File: config.mk
export PLATFORM = asap7
export DESIGN_NAME = alu_arbiter_flat
export DESIGN_NICKNAME = d
export VERILOG_FILES = /design/src/rtl/alu_arbiter_if.sv /design/src/rtl/alu_arbiter.sv /design/src/flat_wrapper.sv
export SDC_FILE = /design/constraint.sdc
export NUM_CORES = 1
export LEC_CHECK = 0
export BUFFER_PORTS_ARGS = -buffer_cell BUFx3_ASAP7_75t_R
export CAP_MARGIN = 20
export CORE_ASPECT_RATIO = 1.25
export CORE_MARGIN = 1.5
export CORE_UTILIZATION = 45
export CORNER = TC
export CTS_BUF_LIST = BUFx16f_ASAP7_75t_R
export CTS_CLUSTER_SIZE = 8
export DETAILED_ROUTE_END_ITERATION = 8
export PLACE_DENSITY = 0.79
export SYNTH_ARGS = -nofsm -noshare
export SYNTH_HDL_FRONTEND = slang
export SYNTH_SLANG_ARGS = --single-unit
File: constraint.sdc
# times in ps, capacitances in fF
create_clock -name clk -period 240 [get_ports clk]
set_clock_uncertainty 15 [all_clocks]
set_input_delay 24 -clock clk [delete_from_list [all_inputs] [get_ports clk]]
set_output_delay 24 -clock clk [all_outputs]
set_load 5 [all_outputs]
File: src/rtl/alu_arbiter_if.sv
// Bus bundle for alu_arbiter: two requester ports, the shared-ALU side and the response port.
// The slave modport is the arbiter's view; master is the surrounding environment's view.
interface alu_arbiter_if #(parameter int WIDTH = 32);
    logic             req0_valid, req1_valid;
    logic             req0_ready, req1_ready;
    logic [3:0]       req0_op,    req1_op;
    logic [WIDTH-1:0] req0_a,     req1_a;
    logic [WIDTH-1:0] req0_b,     req1_b;

    logic [3:0]       alu_ctl;
    logic [WIDTH-1:0] alu_a, alu_b;
    logic [WIDTH-1:0] alu_result;
    logic             alu_zero;

    logic             rsp_valid;
    logic             rsp_ready;
    logic             rsp_id;
    logic [WIDTH-1:0] rsp_result;
    logic             rsp_zero, rsp_err;

    modport slave (
        input  req0_valid, req1_valid, req0_op, req1_op, req0_a, req1_a, req0_b, req1_b,
        output req0_ready, req1_ready,
        output alu_ctl, alu_a, alu_b,
        input  alu_result, alu_zero,
        output rsp_valid, rsp_id, rsp_result, rsp_zero, rsp_err,
        input  rsp_ready
    );

    modport master (
        output req0_valid, req1_valid, req0_op, req1_op, req0_a, req1_a, req0_b, req1_b,
        input  req0_ready, req1_ready,
        input  alu_ctl, alu_a, alu_b,
        output alu_result, alu_zero,
        input  rsp_valid, rsp_id, rsp_result, rsp_zero, rsp_err,
        output rsp_ready
    );
endinterface

File: src/rtl/alu_arbiter.sv
// Two-requester arbiter in front of a shared combinational ALU: IDLE -> EXEC -> RESP.
// Define ALU_ARB_FIXED_PRIO_EN to resolve ties always toward req0 instead of round-robin.
module alu_arbiter #(
    parameter int WIDTH = 32
) (
    input  logic         clk,
    input  logic         rst_n,
    alu_arbiter_if.slave bus
);

    typedef enum logic [1:0] {IDLE, EXEC, RESP} state_t;

    localparam logic [3:0] OP_ADD = 4'b0010;

    state_t           state_q, state_d;
    logic [3:0]       op_q, op_d;
    logic [WIDTH-1:0] a_q, a_d, b_q, b_d;
    logic             id_q, id_d;
    logic [WIDTH-1:0] res_q, res_d;
    logic             zero_q, zero_d;
    logic             err_q, err_d;
`ifndef ALU_ARB_FIXED_PRIO_EN
    logic             last_grant_q, last_grant_d;
`endif

    logic [1:0]       vld, gnt;
    logic [3:0]       alu_ctl;
    logic [WIDTH-1:0] alu_a, alu_b;

    function automatic logic op_legal(input logic [3:0] op);
        case (op)
            4'b0000, 4'b0001, 4'b0010, 4'b0011,
            4'b0100, 4'b0110, 4'b1001: return 1'b1;
            default:                   return 1'b0;
        endcase
    endfunction

    assign vld = {bus.req1_valid, bus.req0_valid};

    // Grant is only ever raised for a currently-valid requester, so ready implies accept.
    always_comb begin
        gnt = 2'b00;
        if (state_q == IDLE) begin
            case (vld)
                2'b01:   gnt = 2'b01;
                2'b10:   gnt = 2'b10;
`ifdef ALU_ARB_FIXED_PRIO_EN
                2'b11:   gnt = 2'b01;
`else
                2'b11:   gnt = last_grant_q ? 2'b01 : 2'b10;
`endif
                default: gnt = 2'b00;
            endcase
        end
    end

    always_comb begin
        state_d = state_q;
        op_d    = op_q;
        a_d     = a_q;
        b_d     = b_q;
        id_d    = id_q;
        res_d   = res_q;
        zero_d  = zero_q;
        err_d   = err_q;
`ifndef ALU_ARB_FIXED_PRIO_EN
        last_grant_d = last_grant_q;
`endif
        alu_ctl = OP_ADD;
        alu_a   = '0;
        alu_b   = '0;

        case (state_q)
            IDLE: begin
                if (|gnt) begin
                    state_d = EXEC;
                    id_d    = gnt[1];
                    op_d    = gnt[1] ? bus.req1_op : bus.req0_op;
                    a_d     = gnt[1] ? bus.req1_a  : bus.req0_a;
                    b_d     = gnt[1] ? bus.req1_b  : bus.req0_b;
`ifndef ALU_ARB_FIXED_PRIO_EN
                    last_grant_d = gnt[1];
`endif
                end
            end
            EXEC: begin
                // Illegal ops still occupy an ALU slot, but their result is squashed.
                alu_ctl = op_legal(op_q) ? op_q : OP_ADD;
                alu_a   = a_q;
                alu_b   = b_q;
                res_d   = op_legal(op_q) ? bus.alu_result : '0;
                zero_d  = op_legal(op_q) & bus.alu_zero;
                err_d   = ~op_legal(op_q);
                state_d = RESP;
            end
            RESP: begin
                if (bus.rsp_ready) state_d = IDLE;
            end
            default: state_d = IDLE;
        endcase
    end

    always_ff @(posedge clk or negedge rst_n) begin
        if (!rst_n) begin
            state_q <= IDLE;
            op_q    <= '0;
            a_q     <= '0;
            b_q     <= '0;
            id_q    <= 1'b0;
            res_q   <= '0;
            zero_q  <= 1'b0;
            err_q   <= 1'b0;
`ifndef ALU_ARB_FIXED_PRIO_EN
            last_grant_q <= 1'b1;
`endif
        end else begin
            state_q <= state_d;
            op_q    <= op_d;
            a_q     <= a_d;
            b_q     <= b_d;
            id_q    <= id_d;
            res_q   <= res_d;
            zero_q  <= zero_d;
            err_q   <= err_d;
`ifndef ALU_ARB_FIXED_PRIO_EN
            last_grant_q <= last_grant_d;
`endif
        end
    end

    assign bus.req0_ready = gnt[0];
    assign bus.req1_ready = gnt[1];
    assign bus.alu_ctl    = alu_ctl;
    assign bus.alu_a      = alu_a;
    assign bus.alu_b      = alu_b;
    assign bus.rsp_valid  = (state_q == RESP);
    assign bus.rsp_id     = id_q;
    assign bus.rsp_result = res_q;
    assign bus.rsp_zero   = zero_q;
    assign bus.rsp_err    = err_q;

endmodule
File: src/flat_wrapper.sv
// flat-port wrapper written by rule: the top's interface ports become plain ports
module alu_arbiter_flat 
#(
    parameter int WIDTH = 32
)
  (clk, rst_n, bus_req0_valid, bus_req1_valid, bus_req0_op, bus_req1_op, bus_req0_a, bus_req1_a, bus_req0_b, bus_req1_b, bus_req0_ready, bus_req1_ready, bus_alu_ctl, bus_alu_a, bus_alu_b, bus_alu_result, bus_alu_zero, bus_rsp_valid, bus_rsp_id, bus_rsp_result, bus_rsp_zero, bus_rsp_err, bus_rsp_ready);
  alu_arbiter_if #(.WIDTH(WIDTH)) bus_i ();
  input  logic clk;
  input  logic rst_n;
  input wire logic [$bits(bus_i.req0_valid)-1:0] bus_req0_valid;
  input wire logic [$bits(bus_i.req1_valid)-1:0] bus_req1_valid;
  input wire logic [$bits(bus_i.req0_op)-1:0] bus_req0_op;
  input wire logic [$bits(bus_i.req1_op)-1:0] bus_req1_op;
  input wire logic [$bits(bus_i.req0_a)-1:0] bus_req0_a;
  input wire logic [$bits(bus_i.req1_a)-1:0] bus_req1_a;
  input wire logic [$bits(bus_i.req0_b)-1:0] bus_req0_b;
  input wire logic [$bits(bus_i.req1_b)-1:0] bus_req1_b;
  output wire logic [$bits(bus_i.req0_ready)-1:0] bus_req0_ready;
  output wire logic [$bits(bus_i.req1_ready)-1:0] bus_req1_ready;
  output wire logic [$bits(bus_i.alu_ctl)-1:0] bus_alu_ctl;
  output wire logic [$bits(bus_i.alu_a)-1:0] bus_alu_a;
  output wire logic [$bits(bus_i.alu_b)-1:0] bus_alu_b;
  input wire logic [$bits(bus_i.alu_result)-1:0] bus_alu_result;
  input wire logic [$bits(bus_i.alu_zero)-1:0] bus_alu_zero;
  output wire logic [$bits(bus_i.rsp_valid)-1:0] bus_rsp_valid;
  output wire logic [$bits(bus_i.rsp_id)-1:0] bus_rsp_id;
  output wire logic [$bits(bus_i.rsp_result)-1:0] bus_rsp_result;
  output wire logic [$bits(bus_i.rsp_zero)-1:0] bus_rsp_zero;
  output wire logic [$bits(bus_i.rsp_err)-1:0] bus_rsp_err;
  input wire logic [$bits(bus_i.rsp_ready)-1:0] bus_rsp_ready;
  assign bus_i.req0_valid = bus_req0_valid;
  assign bus_i.req1_valid = bus_req1_valid;
  assign bus_i.req0_op = bus_req0_op;
  assign bus_i.req1_op = bus_req1_op;
  assign bus_i.req0_a = bus_req0_a;
  assign bus_i.req1_a = bus_req1_a;
  assign bus_i.req0_b = bus_req0_b;
  assign bus_i.req1_b = bus_req1_b;
  assign bus_req0_ready = bus_i.req0_ready;
  assign bus_req1_ready = bus_i.req1_ready;
  assign bus_alu_ctl = bus_i.alu_ctl;
  assign bus_alu_a = bus_i.alu_a;
  assign bus_alu_b = bus_i.alu_b;
  assign bus_i.alu_result = bus_alu_result;
  assign bus_i.alu_zero = bus_alu_zero;
  assign bus_rsp_valid = bus_i.rsp_valid;
  assign bus_rsp_id = bus_i.rsp_id;
  assign bus_rsp_result = bus_i.rsp_result;
  assign bus_rsp_zero = bus_i.rsp_zero;
  assign bus_rsp_err = bus_i.rsp_err;
  assign bus_i.rsp_ready = bus_rsp_ready;
  alu_arbiter #(.WIDTH(WIDTH)) u_core (.clk(clk), .rst_n(rst_n), .bus(bus_i));
endmodule
==> results.json <==
{
  "status": "complete, but fails checks",
  "failed_checks": "negative setup slack",
  "cp.required_ps": 267,
  "htreeDepth": 3,
  "cp_cell_sequence": "BUFx3 -> AND2x4 -> OAI21x1 -> BUFx10 -> OR3x1 -> OA211x2",
  "drtAntennaViolNets": 0,
  "cts_tree": "done",
  "r2r-start": "u_core.state_q[1]",
  "core_sq_um": 178,
  "end_kind": "flip-flop",
  "fin_crit_sh_pct": 122,
  "hold_path_depth": 3,
  "syn_inst": 595,
  "p_leak_nw": 125,
  "fillers": 787,
  "grt_max_degree": 57,
  "synth_cell_types": 22,
  "die_area_sq_um": 272,
  "path_class": "reg2reg",
  "hold_start": "bus_req0_b[17]",
  "netlist_area_sq_um": 81.7,
  "grt-ovfl-total": 0,
  "yosysSeqAreaShare_pct": 49.2,
  "tightest_slew_ps": 88.7,
  "start_util_pct": 45.9,
  "dp_cells": 1062,
  "synth-seq-cells": 106,
  "hold_class": "in2reg",
  "drc": 0,
  "design_area_sq_um": 136,
  "num_rows": 55,
  "cap_violations": 0,
  "postPlaceCellArea_sq_um": 114,
  "p_sw_share_pct": 39.4,
  "io_pins": 280,
  "clk_pin_slew_ps": 16,
  "start_kind": "flip-flop",
  "synth_top_cell_by_area": "DFFASRHQNx1",
  "synthTopCellsByArea": "DFFASRHQNx1 (49%), OR3x1 (15%), OA211x2 (10%), AND3x1 (6.9%), INVx1 (5.7%)",
  "gp_congestion": 0.577,
  "yosysMostFrequentCell": "OR3x1",
  "max_slew_margin_pct": 72.3,
  "r2r_setup_slack_ps": -52,
  "grt_pass1_vias": 7290,
  "clockBufferDepth": 2,
  "slowest_stage": "DFFASRHQNx1",
  "ys_warn_count": 1,
  "finalNonFillerCells": 1181,
  "comb_power_share_pct": 64.2,
  "viasPerCell": 6.90,
  "cts-root-buf": "BUFx16f",
  "drive_gt1_share_pct": 53.0,
  "p_int_w": 0.00250,
  "syn_avg_cell_area_sq_um": 0.137,
  "grt_use_total_pct": 11.8,
  "wl_per_cell_um": 2.40,
  "max_freq_ghz": 3.43,
  "nNetsFinal": 1240,
  "synthFlopType": "DFFASRHQNx1",
  "ir_drop_uv": 9680,
  "numCtsBuffers": 9,
  "crit_fanout": 56,
  "synthArstFlopShare_pct": 100,
  "r2r-end": "u_core.a_q[0]",
  "rsz0062_at_grt": "yes",
  "portBuffers": 279,
  "cpPeakStageDelay_ps": 60,
  "die_x_um": 15.0,
  "synth_common_cells": "OR3x1 (136), INVx1 (107), DFFASRHQNx1 (106), OA211x2 (70), AND3x1 (64)",
  "insertion_delay_ps": 50,
  "setup_slack_ps": -51.9,
  "multiInputGateArea_sq_um": 35.1,
  "setup_viol": 173,
  "final_max_slew_viol_count": 0,
  "syn2layout_area_growth_pct": 66.0,
  "num_vias": 8149,
  "arrival_ps": 318,
  "die_y_um": 18.1,
  "whs_endpoint": "u_core.b_q[17]",
  "wl_um": 2830,
  "antenna_cells": 0,
  "clkSinkCount": 106,
  "min_period_ps": 292,
  "yosys.area.top_type_share_pct": 49.2,
  "dr.pass1.iters": 4,
  "power_per_cell_area_mw_per_mm2": 30400,
  "power.share.clock_pct": 12.5,
  "worstRegToRegCells": 6,
  "grt_pass1_wl_um": 4070,
  "seq_area_sq_um": 40.2,
  "hpwl_um": 1820,
  "drt_iter0_drc": 205,
  "p_seq_share_pct": 23.3,
  "p_switching_w": 0.00162,
  "hold_viol_final": 0
}
## registers in the layout, summed over array words and instances, names as in the netlist
name and flops:
u_core.last_grant_q 1, u_core.bus.rsp_result 32, u_core.bus.rsp_err 1, u_core.op_q 4, u_core.bus.rsp_zero 1, u_core.b_q 32, u_core.state_q 2, u_core.bus.rsp_id 1
u_core.a_q 32
## cell families after synthesis
kind of cell | Yosys count | share of synthesized area (%)
simple gates | 209 | 22.5
buf+inv | 169 | 12.0
compound gates | 110 | 16.2
flops | 106 | 49.2
other cells | 1 | 0.0536
## area by class of cell
type	instances	share of cell area [%]
clock inverter	7	0.785
multi-input combinational	319	25.9
tie	106	3.42
tap	110	2.37
clock buffer	9	2.13
timing repair buffer	415	32.2
inverter	109	3.60
sequential	106	29.6
## metal layers
metal / track usage [%] / wire [um] / part of all wire (%) / vias to the layer above
M5: 4.78 / 189 / 6.7 / 2
M6: 0 / 0 / 0 / 0
M4: 6.35 / 466 / 16 / 170
M7: 0 / 0 / 0 / -
M2: 24.8 / 878 / 31 / 4300
M3: 22.5 / 1300 / 46 / 809
M1: - / - / - / 2868
## per-stage QoR
step	hold WS [ps]	util (%)	power [W]	setup WS [ps]	setup TNS [ps]
finish	7.37	76.2	0.00412	-51.9	-6696
global route	4.69	76.2	0.00423	-58.2	-7821
CTS	5.55	74.7	0.00400	-54.6	-6708
detailed placement	14.6	63.8	0.00308	-25.2	-2491
global placement	14.5	63.8	0.00307	-21.6	-2110
floorplan	-17.7	-	0.00253	-20.8	-1534
## placed cells by master (no fill, tap or decap), drive strengths merged
master / n
DFFASRHQN: 106
AO22: 33
NOR2: 1
OR3: 136
OA211: 70
TIEHI: 106
INV: 115
BUF: 424
AND2: 5
CKINVDC: 1
AO21: 3
AOI21: 1
OAI21: 3
AND3: 64
NAND3: 1
NAND2: 2
## power groups by stage
stage               Combinational, W  Sequential, W  Clock [W]
finish                       0.00265       0.000961   0.000516
global route                 0.00273       0.000971   0.000533
CTS                          0.00252       0.000959   0.000518
detailed placement           0.00211       0.000973          0
global placement             0.00210       0.000968          0
floorplan                    0.00157       0.000962          0
## how the worst max path moves through the flow
stage	start	endpoint	slack [ps]
after detailed placement	u_core.state_q[1]	u_core.a_q[29]	-25
final	u_core.state_q[1]	u_core.a_q[0]	-52
after global placement	u_core.state_q[1]	u_core.b_q[30]	-22
after CTS	u_core.state_q[1]	bus_alu_ctl[3]	-55
after floorplan	u_core.state_q[1]	u_core.b_q[10]	-21
after global routing	u_core.state_q[1]	bus_alu_ctl[0]	-58
## critical path, delay by kind of cell, from the launching register on
| family | cells | cell delay (ps) |
|---|---|---|
| buffers and inverters | 2 | 66 |
| AND/OR/NAND/NOR | 2 | 62 |
| AO/OA/AOI/OAI | 2 | 60 |
| flip-flops | 1 | 60 |
## repair_timing
action | in CTS | in global routing
resized for setup | 175 | 39
pin swaps | 21 | 20
setup buffers | 11 | 5
setup endpoints to repair | 173 | 174
endpoints found under the hold margin | 49 | 0
hold buffers | 71 | 0
cloned | 12 | 7
(Power assumes the default switching activity.)
